==> config.mk <==
export PLATFORM = asap7
export DESIGN_NAME = id_ex_stage_register_flat
export DESIGN_NICKNAME = d
export VERILOG_FILES = /design/src/rtl/id_ex_stage_register_pkg.sv /design/src/rtl/id_ex_stage_register_if.sv /design/src/rtl/id_ex_stage_register_halt_drain_fsm.sv /design/src/rtl/id_ex_stage_register.sv /design/src/flat_wrapper.sv
export SDC_FILE = /design/constraint.sdc
export NUM_CORES = 1
export LEC_CHECK = 0
export ABC_CLOCK_PERIOD_IN_PS = 610
export BUFFER_PORTS_ARGS = -buffer_cell BUFx3_ASAP7_75t_R
export CORE_UTILIZATION = 25
export CORNER = TC
export CTS_CLUSTER_DIAMETER = 10
export DETAILED_ROUTE_END_ITERATION = 8
export PLACE_DENSITY = 0.58
export SETUP_SLACK_MARGIN = 50.0
export SYNTH_ARGS = -nofsm -noshare
export SYNTH_HDL_FRONTEND = slang
export SYNTH_SLANG_ARGS = --single-unit
==> constraint.sdc <==
# times in ps, capacitances in fF
create_clock -name i_clock -period 610 [get_ports i_clock]
set_clock_uncertainty 15 [all_clocks]
set_input_delay 183 -clock i_clock [delete_from_list [all_inputs] [get_ports i_clock]]
set_output_delay 183 -clock i_clock [all_outputs]
set_load 2 [all_outputs]
==> src/rtl/id_ex_stage_register_pkg.sv <==
// rtl/id_ex_stage_register_pkg.sv - shared FSM state, control-bundle layout and NOP word for the ID/EX register
package id_ex_pkg;

  typedef enum logic [1:0] {
    RUN    = 2'd0,
    DRAIN  = 2'd1,
    HALTED = 2'd2
  } drain_state_e;

  // Bit offsets inside the packed 16-bit control bundle.
  localparam int CTRL_REGDST_BIT   = 0;
  localparam int CTRL_REGWRITE_BIT = 1;
  localparam int CTRL_ALUSRC_BIT   = 2;
  localparam int CTRL_ALUOP_LSB    = 3;
  localparam int CTRL_ALUOP_W      = 2;
  localparam int CTRL_MEMREAD_BIT  = 5;
  localparam int CTRL_MEMWRITE_BIT = 6;
  localparam int CTRL_MEMTOREG_BIT = 7;
  localparam int CTRL_ALUCTRL_LSB  = 8;
  localparam int CTRL_ALUCTRL_W    = 4;
  localparam int CTRL_SELBYTES_LSB = 12;
  localparam int CTRL_SELBYTES_W   = 2;
  localparam int CTRL_BRANCH_BIT   = 14;

  localparam logic [15:0] CTRL_NOP_DEFAULT = 16'h0200;

  function automatic logic [15:0] sat_inc16(input logic [15:0] value);
    return (value == 16'hFFFF) ? value : value + 16'd1;
  endfunction

endpackage

==> src/rtl/id_ex_stage_register_if.sv <==
// rtl/id_ex_stage_register_if.sv - ID-side inputs and EX-side outputs of the ID/EX pipeline register
interface id_ex_stage_register_if #(
  parameter int CANT_BITS_ADDR      = 11,
  parameter int CANT_BITS_REGISTROS = 32,
  parameter int CANT_REGISTROS      = 32,
  parameter int CANT_BITS_IMMEDIATE = 16,
  parameter int CANT_BITS_CTRL      = 16
);
  localparam int RBITS = $clog2(CANT_REGISTROS);

  logic                           i_enable_pipeline;
  logic                           i_valid;
  logic                           i_bubble;
  logic                           i_flush;
  logic                           i_halt;
  logic                           i_zero_extend;
  logic [CANT_BITS_ADDR-1:0]      i_pc;
  logic [CANT_BITS_REGISTROS-1:0] i_data_A;
  logic [CANT_BITS_REGISTROS-1:0] i_data_B;
  logic [CANT_BITS_IMMEDIATE-1:0] i_immediate;
  logic [RBITS-1:0]               i_reg_rs;
  logic [RBITS-1:0]               i_reg_rt;
  logic [RBITS-1:0]               i_reg_rd;
  logic [CANT_BITS_CTRL-1:0]      i_ctrl;
  logic                           i_control_write_reg;
  logic [RBITS-1:0]               i_reg_write;
  logic [CANT_BITS_REGISTROS-1:0] i_data_write;

  logic                           o_valid;
  logic [CANT_BITS_ADDR-1:0]      o_pc;
  logic [CANT_BITS_REGISTROS-1:0] o_data_A;
  logic [CANT_BITS_REGISTROS-1:0] o_data_B;
  logic [CANT_BITS_REGISTROS-1:0] o_extension_constante;
  logic [RBITS-1:0]               o_reg_rs;
  logic [RBITS-1:0]               o_reg_rt;
  logic [RBITS-1:0]               o_reg_rd;
  logic [CANT_BITS_CTRL-1:0]      o_ctrl;
  logic                           o_halt_detected;
  logic                           o_halted;
  logic [15:0]                    o_bubble_count;

  modport master (
    output i_enable_pipeline, i_valid, i_bubble, i_flush, i_halt, i_zero_extend,
           i_pc, i_data_A, i_data_B, i_immediate, i_reg_rs, i_reg_rt, i_reg_rd,
           i_ctrl, i_control_write_reg, i_reg_write, i_data_write,
    input  o_valid, o_pc, o_data_A, o_data_B, o_extension_constante,
           o_reg_rs, o_reg_rt, o_reg_rd, o_ctrl, o_halt_detected, o_halted,
           o_bubble_count
  );

  modport slave (
    input  i_enable_pipeline, i_valid, i_bubble, i_flush, i_halt, i_zero_extend,
           i_pc, i_data_A, i_data_B, i_immediate, i_reg_rs, i_reg_rt, i_reg_rd,
           i_ctrl, i_control_write_reg, i_reg_write, i_data_write,
    output o_valid, o_pc, o_data_A, o_data_B, o_extension_constante,
           o_reg_rs, o_reg_rt, o_reg_rd, o_ctrl, o_halt_detected, o_halted,
           o_bubble_count
  );
endinterface

==> src/rtl/id_ex_stage_register_halt_drain_fsm.sv <==
// rtl/id_ex_stage_register_halt_drain_fsm.sv - halt capture and drain countdown to the sticky halted flag
module halt_drain_fsm
  import id_ex_pkg::*;
#(
  parameter int DRAIN_CYCLES = 4
) (
  input  logic         i_clock,
  input  logic         i_soft_reset,
  input  logic         i_enable,
  input  logic         i_capture,
  output drain_state_e o_state,
  output logic         o_halt_detected,
  output logic         o_halted
);

  localparam logic [7:0] DRAIN_LOAD = 8'(DRAIN_CYCLES - 1);

  drain_state_e state_q;
  logic [7:0]   drain_cnt_q;
  logic         halt_detected_q;
  logic         halted_q;

  // The counter starts at DRAIN_CYCLES-1 and the HALTED step consumes the final edge.
  always_ff @(negedge i_clock) begin
    if (i_soft_reset) begin
      state_q         <= RUN;
      drain_cnt_q     <= 8'd0;
      halt_detected_q <= 1'b0;
      halted_q        <= 1'b0;
    end else if (i_enable) begin
      case (state_q)
        RUN: begin
          if (i_capture) begin
            state_q         <= DRAIN;
            drain_cnt_q     <= DRAIN_LOAD;
            halt_detected_q <= 1'b1;
          end
        end
        DRAIN: begin
          if (drain_cnt_q == 8'd0) begin
            state_q  <= HALTED;
            halted_q <= 1'b1;
          end else begin
            drain_cnt_q <= drain_cnt_q - 8'd1;
          end
        end
        HALTED: state_q <= HALTED;
        default: state_q <= RUN;
      endcase
    end
  end

  assign o_state         = state_q;
  assign o_halt_detected = halt_detected_q;
  assign o_halted        = halted_q;

endmodule

==> src/rtl/id_ex_stage_register.sv <==
// rtl/id_ex_stage_register.sv - ID/EX pipeline register, falling-edge; WB->ID bypass under ID_WB_BYPASS_EN
module id_ex_stage_register
  import id_ex_pkg::*;
#(
  parameter int                             CANT_BITS_ADDR      = 11,
  parameter int                             CANT_BITS_REGISTROS = 32,
  parameter int                             CANT_REGISTROS      = 32,
  parameter int                             CANT_BITS_IMMEDIATE = 16,
  parameter int                             CANT_BITS_CTRL      = 16,
  parameter logic [CANT_BITS_CTRL-1:0]      CTRL_NOP            = CANT_BITS_CTRL'(CTRL_NOP_DEFAULT),
  parameter int                             DRAIN_CYCLES        = 4
) (
  input logic                   i_clock,
  input logic                   i_soft_reset,
  id_ex_stage_register_if.slave bus
);

  localparam int RBITS = $clog2(CANT_REGISTROS);
  localparam int EXT_W = CANT_BITS_REGISTROS - CANT_BITS_IMMEDIATE;

  logic                           valid_q, valid_d;
  logic [CANT_BITS_ADDR-1:0]      pc_q, pc_d;
  logic [CANT_BITS_REGISTROS-1:0] data_a_q, data_a_d;
  logic [CANT_BITS_REGISTROS-1:0] data_b_q, data_b_d;
  logic [CANT_BITS_REGISTROS-1:0] ext_q, ext_d;
  logic [RBITS-1:0]               rs_q, rs_d;
  logic [RBITS-1:0]               rt_q, rt_d;
  logic [RBITS-1:0]               rd_q, rd_d;
  logic [CANT_BITS_CTRL-1:0]      ctrl_q, ctrl_d;
  logic [15:0]                    bubble_cnt_q, bubble_cnt_d;

  drain_state_e                   fsm_state;
  logic                           run;
  logic                           kill;
  logic                           capture;
  logic [CANT_BITS_REGISTROS-1:0] operand_a;
  logic [CANT_BITS_REGISTROS-1:0] operand_b;
  logic [CANT_BITS_REGISTROS-1:0] imm_ext;

  assign run     = (fsm_state == RUN);
  assign kill    = bus.i_flush | bus.i_bubble;
  // A killed or stalled ID instruction never reaches EX, so its halt is dropped.
  assign capture = run & ~kill & bus.i_valid & bus.i_halt;

  assign imm_ext = bus.i_zero_extend
                 ? {{EXT_W{1'b0}}, bus.i_immediate}
                 : {{EXT_W{bus.i_immediate[CANT_BITS_IMMEDIATE-1]}}, bus.i_immediate};

`ifdef ID_WB_BYPASS_EN
  logic fwd_a;
  logic fwd_b;

  // Covers the WB write landing in the register file during the same cycle as the read.
  assign fwd_a     = bus.i_control_write_reg && (bus.i_reg_write == bus.i_reg_rs) && (bus.i_reg_write != '0);
  assign fwd_b     = bus.i_control_write_reg && (bus.i_reg_write == bus.i_reg_rt) && (bus.i_reg_write != '0);
  assign operand_a = fwd_a ? bus.i_data_write : bus.i_data_A;
  assign operand_b = fwd_b ? bus.i_data_write : bus.i_data_B;
`else
  logic unused_bypass;

  assign operand_a     = bus.i_data_A;
  assign operand_b     = bus.i_data_B;
  assign unused_bypass = ^{bus.i_control_write_reg, bus.i_reg_write, bus.i_data_write};
`endif

  always_comb begin
    valid_d      = valid_q;
    pc_d         = pc_q;
    data_a_d     = data_a_q;
    data_b_d     = data_b_q;
    ext_d        = ext_q;
    rs_d         = rs_q;
    rt_d         = rt_q;
    rd_d         = rd_q;
    ctrl_d       = ctrl_q;
    bubble_cnt_d = bubble_cnt_q;

    if (!run) begin
      valid_d = 1'b0;
      ctrl_d  = CTRL_NOP;
    end else if (kill) begin
      valid_d      = 1'b0;
      ctrl_d       = CTRL_NOP;
      bubble_cnt_d = sat_inc16(bubble_cnt_q);
    end else begin
      valid_d  = bus.i_valid;
      pc_d     = bus.i_pc;
      data_a_d = operand_a;
      data_b_d = operand_b;
      ext_d    = imm_ext;
      rs_d     = bus.i_reg_rs;
      rt_d     = bus.i_reg_rt;
      rd_d     = bus.i_reg_rd;
      // The halt instruction itself travels as a valid NOP.
      ctrl_d   = (bus.i_valid && !bus.i_halt) ? bus.i_ctrl : CTRL_NOP;
    end
  end

  always_ff @(negedge i_clock) begin
    if (i_soft_reset) begin
      valid_q      <= 1'b0;
      pc_q         <= '0;
      data_a_q     <= '0;
      data_b_q     <= '0;
      ext_q        <= '0;
      rs_q         <= '0;
      rt_q         <= '0;
      rd_q         <= '0;
      ctrl_q       <= CTRL_NOP;
      bubble_cnt_q <= 16'd0;
    end else if (bus.i_enable_pipeline) begin
      valid_q      <= valid_d;
      pc_q         <= pc_d;
      data_a_q     <= data_a_d;
      data_b_q     <= data_b_d;
      ext_q        <= ext_d;
      rs_q         <= rs_d;
      rt_q         <= rt_d;
      rd_q         <= rd_d;
      ctrl_q       <= ctrl_d;
      bubble_cnt_q <= bubble_cnt_d;
    end
  end

  halt_drain_fsm #(
    .DRAIN_CYCLES(DRAIN_CYCLES)
  ) u_halt_drain_fsm (
    .i_clock         (i_clock),
    .i_soft_reset    (i_soft_reset),
    .i_enable        (bus.i_enable_pipeline),
    .i_capture       (capture),
    .o_state         (fsm_state),
    .o_halt_detected (bus.o_halt_detected),
    .o_halted        (bus.o_halted)
  );

  assign bus.o_valid               = valid_q;
  assign bus.o_pc                  = pc_q;
  assign bus.o_data_A              = data_a_q;
  assign bus.o_data_B              = data_b_q;
  assign bus.o_extension_constante = ext_q;
  assign bus.o_reg_rs              = rs_q;
  assign bus.o_reg_rt              = rt_q;
  assign bus.o_reg_rd              = rd_q;
  assign bus.o_ctrl                = ctrl_q;
  assign bus.o_bubble_count        = bubble_cnt_q;

endmodule

==> src/flat_wrapper.sv <==
// flat-port wrapper written by rule: the top's interface ports become plain ports
module id_ex_stage_register_flat import id_ex_pkg::*;
#(
  parameter int                             CANT_BITS_ADDR      = 11,
  parameter int                             CANT_BITS_REGISTROS = 32,
  parameter int                             CANT_REGISTROS      = 32,
  parameter int                             CANT_BITS_IMMEDIATE = 16,
  parameter int                             CANT_BITS_CTRL      = 16,
  parameter logic [CANT_BITS_CTRL-1:0]      CTRL_NOP            = CANT_BITS_CTRL'(CTRL_NOP_DEFAULT),
  parameter int                             DRAIN_CYCLES        = 4
)
  (i_clock, i_soft_reset, bus_i_enable_pipeline, bus_i_valid, bus_i_bubble, bus_i_flush, bus_i_halt, bus_i_zero_extend, bus_i_pc, bus_i_data_A, bus_i_data_B, bus_i_immediate, bus_i_reg_rs, bus_i_reg_rt, bus_i_reg_rd, bus_i_ctrl, bus_i_control_write_reg, bus_i_reg_write, bus_i_data_write, bus_o_valid, bus_o_pc, bus_o_data_A, bus_o_data_B, bus_o_extension_constante, bus_o_reg_rs, bus_o_reg_rt, bus_o_reg_rd, bus_o_ctrl, bus_o_halt_detected, bus_o_halted, bus_o_bubble_count);
  id_ex_stage_register_if #(.CANT_BITS_ADDR(CANT_BITS_ADDR), .CANT_BITS_REGISTROS(CANT_BITS_REGISTROS), .CANT_REGISTROS(CANT_REGISTROS), .CANT_BITS_IMMEDIATE(CANT_BITS_IMMEDIATE), .CANT_BITS_CTRL(CANT_BITS_CTRL)) bus_i ();
  input logic i_clock;
  input logic i_soft_reset;
  input wire logic [$bits(bus_i.i_enable_pipeline)-1:0] bus_i_enable_pipeline;
  input wire logic [$bits(bus_i.i_valid)-1:0] bus_i_valid;
  input wire logic [$bits(bus_i.i_bubble)-1:0] bus_i_bubble;
  input wire logic [$bits(bus_i.i_flush)-1:0] bus_i_flush;
  input wire logic [$bits(bus_i.i_halt)-1:0] bus_i_halt;
  input wire logic [$bits(bus_i.i_zero_extend)-1:0] bus_i_zero_extend;
  input wire logic [$bits(bus_i.i_pc)-1:0] bus_i_pc;
  input wire logic [$bits(bus_i.i_data_A)-1:0] bus_i_data_A;
  input wire logic [$bits(bus_i.i_data_B)-1:0] bus_i_data_B;
  input wire logic [$bits(bus_i.i_immediate)-1:0] bus_i_immediate;
  input wire logic [$bits(bus_i.i_reg_rs)-1:0] bus_i_reg_rs;
  input wire logic [$bits(bus_i.i_reg_rt)-1:0] bus_i_reg_rt;
  input wire logic [$bits(bus_i.i_reg_rd)-1:0] bus_i_reg_rd;
  input wire logic [$bits(bus_i.i_ctrl)-1:0] bus_i_ctrl;
  input wire logic [$bits(bus_i.i_control_write_reg)-1:0] bus_i_control_write_reg;
  input wire logic [$bits(bus_i.i_reg_write)-1:0] bus_i_reg_write;
  input wire logic [$bits(bus_i.i_data_write)-1:0] bus_i_data_write;
  output wire logic [$bits(bus_i.o_valid)-1:0] bus_o_valid;
  output wire logic [$bits(bus_i.o_pc)-1:0] bus_o_pc;
  output wire logic [$bits(bus_i.o_data_A)-1:0] bus_o_data_A;
  output wire logic [$bits(bus_i.o_data_B)-1:0] bus_o_data_B;
  output wire logic [$bits(bus_i.o_extension_constante)-1:0] bus_o_extension_constante;
  output wire logic [$bits(bus_i.o_reg_rs)-1:0] bus_o_reg_rs;
  output wire logic [$bits(bus_i.o_reg_rt)-1:0] bus_o_reg_rt;
  output wire logic [$bits(bus_i.o_reg_rd)-1:0] bus_o_reg_rd;
  output wire logic [$bits(bus_i.o_ctrl)-1:0] bus_o_ctrl;
  output wire logic [$bits(bus_i.o_halt_detected)-1:0] bus_o_halt_detected;
  output wire logic [$bits(bus_i.o_halted)-1:0] bus_o_halted;
  output wire logic [$bits(bus_i.o_bubble_count)-1:0] bus_o_bubble_count;
  assign bus_i.i_enable_pipeline = bus_i_enable_pipeline;
  assign bus_i.i_valid = bus_i_valid;
  assign bus_i.i_bubble = bus_i_bubble;
  assign bus_i.i_flush = bus_i_flush;
  assign bus_i.i_halt = bus_i_halt;
  assign bus_i.i_zero_extend = bus_i_zero_extend;
  assign bus_i.i_pc = bus_i_pc;
  assign bus_i.i_data_A = bus_i_data_A;
  assign bus_i.i_data_B = bus_i_data_B;
  assign bus_i.i_immediate = bus_i_immediate;
  assign bus_i.i_reg_rs = bus_i_reg_rs;
  assign bus_i.i_reg_rt = bus_i_reg_rt;
  assign bus_i.i_reg_rd = bus_i_reg_rd;
  assign bus_i.i_ctrl = bus_i_ctrl;
  assign bus_i.i_control_write_reg = bus_i_control_write_reg;
  assign bus_i.i_reg_write = bus_i_reg_write;
  assign bus_i.i_data_write = bus_i_data_write;
  assign bus_o_valid = bus_i.o_valid;
  assign bus_o_pc = bus_i.o_pc;
  assign bus_o_data_A = bus_i.o_data_A;
  assign bus_o_data_B = bus_i.o_data_B;
  assign bus_o_extension_constante = bus_i.o_extension_constante;
  assign bus_o_reg_rs = bus_i.o_reg_rs;
  assign bus_o_reg_rt = bus_i.o_reg_rt;
  assign bus_o_reg_rd = bus_i.o_reg_rd;
  assign bus_o_ctrl = bus_i.o_ctrl;
  assign bus_o_halt_detected = bus_i.o_halt_detected;
  assign bus_o_halted = bus_i.o_halted;
  assign bus_o_bubble_count = bus_i.o_bubble_count;
  id_ex_stage_register #(.CANT_BITS_ADDR(CANT_BITS_ADDR), .CANT_BITS_REGISTROS(CANT_BITS_REGISTROS), .CANT_REGISTROS(CANT_REGISTROS), .CANT_BITS_IMMEDIATE(CANT_BITS_IMMEDIATE), .CANT_BITS_CTRL(CANT_BITS_CTRL), .CTRL_NOP(CTRL_NOP), .DRAIN_CYCLES(DRAIN_CYCLES)) u_core (.i_clock(i_clock), .i_soft_reset(i_soft_reset), .bus(bus_i));
endmodule
==> results.md, run 1 <==
- Status: complete, but fails checks
- Failing checks: setup timing
- Vias in the first global route: 7802
- Worst EP required: 412 ps
- Reg-to-Reg End: u_core.bus.o_bubble_count[1]$_SDFFE_NP0P_
- CTS tree: done
- Max stage delay on crit path: 77 ps
- Dpl ws: -82.42 ps
- Initial core utilization: 25.48%
- Worst-path clk slew: 14 ps
- Area grow syn2layout: 64.88%
- Global Route M2 Usage: 17.84%
- Final WS setup: -102.7 ps
- Core area: 372.7 sq um
- Routed wl M3: 1.258 mm
- WL final: 2.946 mm
- CP Capture Type: output pin
- Total I/O pin count: 325
- Total Power: 0.7810 mW
- Syn Inst Count: 747
- Leak: 197.9 nW
- Synth Flop Type: DFFLQNx1
- Final number of hold-violating endpoints: 0
- Die width: 21.49 um
- Detailed Place HPWL: 1.931 mm
- Clk buf depth: 2
- CP max FO: 8
- Fill count: 1695
- Most common cell after layout, fill and taps aside: BUFx3
- Worst-Skew Late Latency: 88 ps
- Area of the die: 461.7 sq um
- Final cell count without fillers: 1286
- Synth unique cells: 30
- Number of antenna diodes: 0
- Vias/cell: 6.591
- M4 Use GR: 3.836%
- Crit path max-delay family: flip-flops
- Max cap viols: 0
- Netlist Area Pre-Place: 94.95 sq um
- Hold depth: 1
- Routing usage on M3: 13.19%
- Share of layout cells above drive strength 1: 66.70%
- Worst slew pin tran: 92.57 ps
- Peak supply drop: 2280 uV
- CP Class: flip-flop to output pin
- TritonRoute pass-1 iters: 4
- Placed cells: 1167
- Register area share after synthesis: 46.68%
- WL per Instance: 2.291 um
- CP Cell Sequence: INVx3 -> BUFx3
- DIE HEIGHT: 21.49 um
- Tightest Hold Check Type: flip-flop to flip-flop
- PwrDens: 4989 nW/um^2
- Final #Nets: 1300
- CP max stage cell: DFFLQNx2
- Grt total ovfl: 0
- Largest net degree at the start of global routing: 27
- DR vias: 8476
- RSZ-0062 raised after global routing: yes
- Avg Inst Size Synth: 0.1271 sq um
- FFs w/ async S/R, synth: 0%
- Total Routing Usage GR: 7.544%
- Commonest cells after routing, fill and taps aside: BUFx3, BUFx6f, DFFLQNx1
- # clock sinks: 152
- Worst slew margin: 71.07%
- Core Rows: 71
- Number of setup violations in the final report: 173
- Multi-input logic area: 39.40 sq um
- FF/Latch Area: 44.34 sq um
- Synthesized flop and latch total: 152
- Arr. time, crit path: 515 ps
- Crit path buffers/inverters: 2
- Wl on M2: 1.179 mm
- DRC viols: 0
- Final Max Slew Viols: 0
- M4 wire len: 369 um
- Synthesized net count: 915
- Port Buffer Count: 286
- Final Core Density: 42.01%
- ANT nets after route: 0
- Iteration-0 DRC Markers: 168
- Hold path start: u_core.u_halt_drain_fsm.drain_cnt_q[7]$_SDFFE_NP0P_
- Cts bufs inserted: 17
- Worst setup path start: u_core.bus.o_extension_constante[30]$_SDFFE_NP0P_
- Htree depth: 4
- Most used routing layer in global routing: M2
- Worst reg2reg path startpoint: u_core.bus.o_bubble_count[3]$_SDFFE_NP0P_
- Placer Congestion: 0.5529
- Yosys warning total: 1
- R2R setup slack: 283 ps
- CP Launch Type: flip-flop
- R2r worst-path depth: 8
- Clock Tree Root: BUFx4
- Hold Path End: u_core.u_halt_drain_fsm.drain_cnt_q[7]$_SDFFE_NP0P_
- First-pass GRT wire length: 4.320 mm
-- worst max-delay path by stage --
stage                                                           to  cells past startpoint
2_1_floorplan  u_core.u_halt_drain_fsm.drain_cnt_q[6]$_SDFFE_NP0P_                      6
3_3_place_gp                  u_core.bus.o_data_A[26]$_SDFFE_NP0P_                      6
3_5_place_dp             u_core.bus.o_bubble_count[5]$_SDFFE_NP0P_                      7
4_1_cts                              bus_o_extension_constante[29]                      2
5_1_grt                              bus_o_extension_constante[31]                      2
6_report                             bus_o_extension_constante[24]                      2
-- Yosys cell counts (all sizes together) (4+ instances only) --
library cell / instances / area [sq um]
DFFLQN: 152 / 44.32
OA211: 110 / 12.83
AND2: 24 / 2.100
BUF: 72 / 5.497
NAND2: 6 / 0.5249
AO32: 16 / 1.866
OAI21: 13 / 1.516
AO21: 7 / 0.6124
NOR2: 5 / 0.4374
OR3: 120 / 10.50
OR2: 7 / 0.7290
OR4: 10 / 1.021
AOI21: 10 / 1.166
OA21: 10 / 1.021
XNOR2: 6 / 1.006
AND3: 9 / 0.7873
INV: 156 / 6.838
AND5: 4 / 0.4666
-- per-layer routing --
metal  vias to the layer above  part of all wire [%]
M1                        3280                     -
M2                        4433                    40
M3                         610                    43
M4                         151                    13
M5                           2                   4.6
M6                           0                  0.10
M7                           -                     0
-- flip-flops by register name (all words and copies together) (netlist names) --
name and cells:
u_core.bus.o_data_A 32, u_core.bus.o_data_B 32, u_core.bus.o_extension_constante 17, u_core.bus.o_bubble_count 16
u_core.bus.o_ctrl 16, u_core.bus.o_pc 11, u_core.u_halt_drain_fsm.drain_cnt_q 8, u_core.bus.o_reg_rd 5
u_core.bus.o_reg_rs 5, u_core.bus.o_reg_rt 5, u_core.u_halt_drain_fsm.o_state 2, u_core.bus.o_valid 1
u_core.u_halt_drain_fsm.o_halt_detected 1, u_core.u_halt_drain_fsm.o_halted 1
-- worst reg2reg max path: stages, from the launching register on --
cell and delay, ps:
DFFLQNx1 59, BUFx3 22, BUFx3 18, OR4x1 61
NOR3x1 37, AO21x1 31, BUFx3 26, OAI21x1 10
OA211x2 35
-- final cells by class --
class | count | share of cell area (%)
sequential | 152 | 28.32
timing repair inverter | 1 | 0.04657
timing repair buffer | 434 | 34.13
tap | 142 | 2.645
clock inverter | 1 | 0.06520
multi-input combinational | 370 | 25.17
inverter | 156 | 5.868
clock buffer | 30 | 3.763
-- through the flow --
stage | area (sq um) | TNS (ps) | hold slack (ps)
finish | 156.5 | -11604 | 49.18
global route | 156.5 | -13234 | 52.17
CTS | 152.2 | -12173 | 49.84
detailed placement | 128.3 | -11190 | 46.75
global placement | 128.3 | -11072 | 46.10
floorplan | 99.20 | -6875 | 43.41
-- cell families (layout without fill, tap and decap cells) --
group           Yosys count  in the layout  synth area share (%)
compound gates          170            170                 20.88
xor+xnor                  6              6                 1.060
buf+inv                 228            622                 12.99
flops                   152            152                 46.68
simple gates            191            194                 18.38
-- report_power, final --
group	internal, mW	switching, mW	total [mW]	leakage, nW
Clock	0.198	0.116	0.314	8.81
Sequential	0.309	0.00636	0.316	33.8
Combinational	0.0927	0.0586	0.151	155
-- what timing repair did --
item	in CTS	in global routing
resized for setup	211	38
pin swaps	88	78
setup buffers	33	23
gates cloned	28	4
setup endpoints to repair	304	306
hold buffers	0	0
Note: power is estimated with default switching activity, not from simulation.
==> run 2: changes to the inputs <==
Settings changed: SKIP_CTS_REPAIR_TIMING set to 1.
==> results.md, run 2 (same netlist as run 1, synthesis figures left out) <==
- CTS tree: done (unchanged)
- Vias/cell: 6.610 (was 6.591)
- Initial core utilization: 25.48% (unchanged)
- Final Max Slew Viols: 0 (unchanged)
- DR vias: 8342 (was 8476)
- WL final: 2.856 mm (was 2.946 mm)
- Final number of hold-violating endpoints: 0 (unchanged)
- Peak supply drop: 2279 uV (was 2280 uV)
- Worst slew margin: 71.68% (was 71.07%)
- Fin Setup TNS: -11539 ps (was -11604 ps)
- Commonest cells after routing, fill and taps aside: BUFx3, DFFLQNx1, BUFx6f (was BUFx3, BUFx6f, DFFLQNx1)
- Final Core Density: 41.15% (was 42.01%)
- Cts bufs inserted: 17 (unchanged)
- Total Routing Usage GR: 6.718% (was 7.544%)
- Total I/O pin count: 325 (unchanged)
- Failing checks: setup timing (unchanged)
- Most common cell after layout, fill and taps aside: BUFx3 (unchanged)
- Worst-path clk slew: 14 ps (about the same)
- Port Buffer Count: 286 (unchanged)
- Area of the die: 461.7 sq um (unchanged)
- Total Power: 0.7768 mW (was 0.7810 mW)
- First-pass GRT wire length: 3.915 mm (was 4.320 mm)
- Die width: 21.49 um (unchanged)
- Worst-Skew Late Latency: 87 ps (was 88 ps)
- RSZ-0062 raised after global routing: yes (unchanged)
- WL per Instance: 2.263 um (was 2.291 um)
- Number of antenna diodes: 0 (unchanged)
- Final #Nets: 1276 (was 1300)
- Number of setup violations in the final report: 160 (was 173)
- Clock Tree Root: BUFx4 (unchanged)
- Core area: 372.7 sq um (unchanged)
- Vias in the first global route: 7305 (was 7802)
- Leak: 190.8 nW (was 197.9 nW)
- CP Launch Type: flip-flop (unchanged)
- CP Capture Type: output pin (unchanged)
- Dpl ws: -82.42 ps (unchanged)
- Worst EP required: 412 ps (about the same)
- DRC viols: 0 (unchanged)
- Max cap viols: 0 (unchanged)
- DIE HEIGHT: 21.49 um (unchanged)
- Status: complete, but fails checks (unchanged)
- Core Rows: 71 (unchanged)
- Iteration-0 DRC Markers: 161 (was 168)
- TritonRoute pass-1 iters: 4 (unchanged)
- ANT nets after route: 0 (unchanged)
- Htree depth: 4 (unchanged)
- CP max FO: 16 (was 8)
- Area grow syn2layout: 61.53% (was 64.88%)
- Arr. time, crit path: 513 ps (was 515 ps)
- Worst slew pin tran: 90.63 ps (was 92.57 ps)
- # clock sinks: 152 (unchanged)
- Placer Congestion: 0.5529 (unchanged)
- Tightest Hold Check Type: flip-flop to flip-flop (unchanged)
- Share of layout cells above drive strength 1: 65.98% (was 66.70%)
- Largest net degree at the start of global routing: 33 (was 27)
- Detailed Place HPWL: 1.931 mm (unchanged)
- CP Class: flip-flop to output pin (unchanged)
- PwrDens: 5065 nW/um^2 (was 4989 nW/um^2)
- Clk buf depth: 2 (unchanged)
- Grt total ovfl: 0 (unchanged)
- Final WS setup: -101.2 ps (was -102.7 ps)
-- run 2: changes by cell type in the layout (fill, tap and decap cells not counted) --
| cell | previous run | this run |
|---|---|---|
| AND2x4 | 0 | 1 |
| AND2x6 | 2 | 1 |
| AND3x2 | 0 | 1 |
| AND3x4 | 4 | 3 |
| AO21x1 | 7 | 6 |
| AO21x2 | 0 | 1 |
| BUFx3 | 234 | 230 |
| BUFx4 | 4 | 2 |
| BUFx4f | 8 | 6 |
| BUFx6f | 158 | 143 |
| DFFLQNx1 | 151 | 152 |
| DFFLQNx2 | 1 | 0 |
| INVx3 | 3 | 2 |
-- run 2: per-stage QoR --
step | std cells | hold WS (ps) | area (sq um)
3_3_place_gp | 1167 | 46.10 | 128.3
5_1_grt | 1262 | 52.18 | 153.4
3_5_place_dp | 1167 | 46.75 | 128.3
2_1_floorplan | 747 | 43.41 | 99.20
4_1_cts | 1198 | 45.96 | 134.3
6_report | 1262 | 49.23 | 153.4
-- run 2: per-layer routing --
metal	track usage, %	share of wire, %	wire length (um)
M2	15.90	41	1171
M3	11.29	43	1216
M4	3.710	12	330
M5	2.472	4.7	133
M6	0	0.11	3
M7	0	0	0
-- run 2: worst paths after layout --
kind	cells past startpoint	startpoint	to	slack (ps)
hold / removal	1	u_core.u_halt_drain_fsm.drain_cnt_q[7]$_SDFFE_NP0P_	u_core.u_halt_drain_fsm.drain_cnt_q[7]$_SDFFE_NP0P_	49
setup reg to reg	7	u_core.bus.o_bubble_count[0]$_SDFFE_NP0P_	u_core.bus.o_bubble_count[3]$_SDFFE_NP0P_	284
setup / recovery	2	u_core.bus.o_extension_constante[30]$_SDFFE_NP0P_	bus_o_extension_constante[21]	-101
hold reg to reg	1	u_core.u_halt_drain_fsm.drain_cnt_q[7]$_SDFFE_NP0P_	u_core.u_halt_drain_fsm.drain_cnt_q[7]$_SDFFE_NP0P_	49
-- run 2: final cells by class --
type / count / area, sq um
Tap cell: 142 / 4.141
Multi-Input combinational cell: 370 / 39.28
Fill cell: 1714 / 219.3
Clock buffer: 30 / 5.890
Clock inverter: 1 / 0.1021
Timing Repair Buffer: 411 / 50.45
Sequential cell: 152 / 44.32
Inverter: 156 / 9.185
-- run 2: worst max-delay path, cell delays in order, from the launching register on --
cell and delay [ps]:
DFFLQNx1 70, INVx4 26, BUFx3 25
-- run 2: where the power goes --
part           leakage, nW  internal (mW)  switching [mW]
sequential            33.7          0.309         0.00630
clock                 8.81          0.198           0.116
combinational          148         0.0897          0.0574
total                  191          0.597           0.180
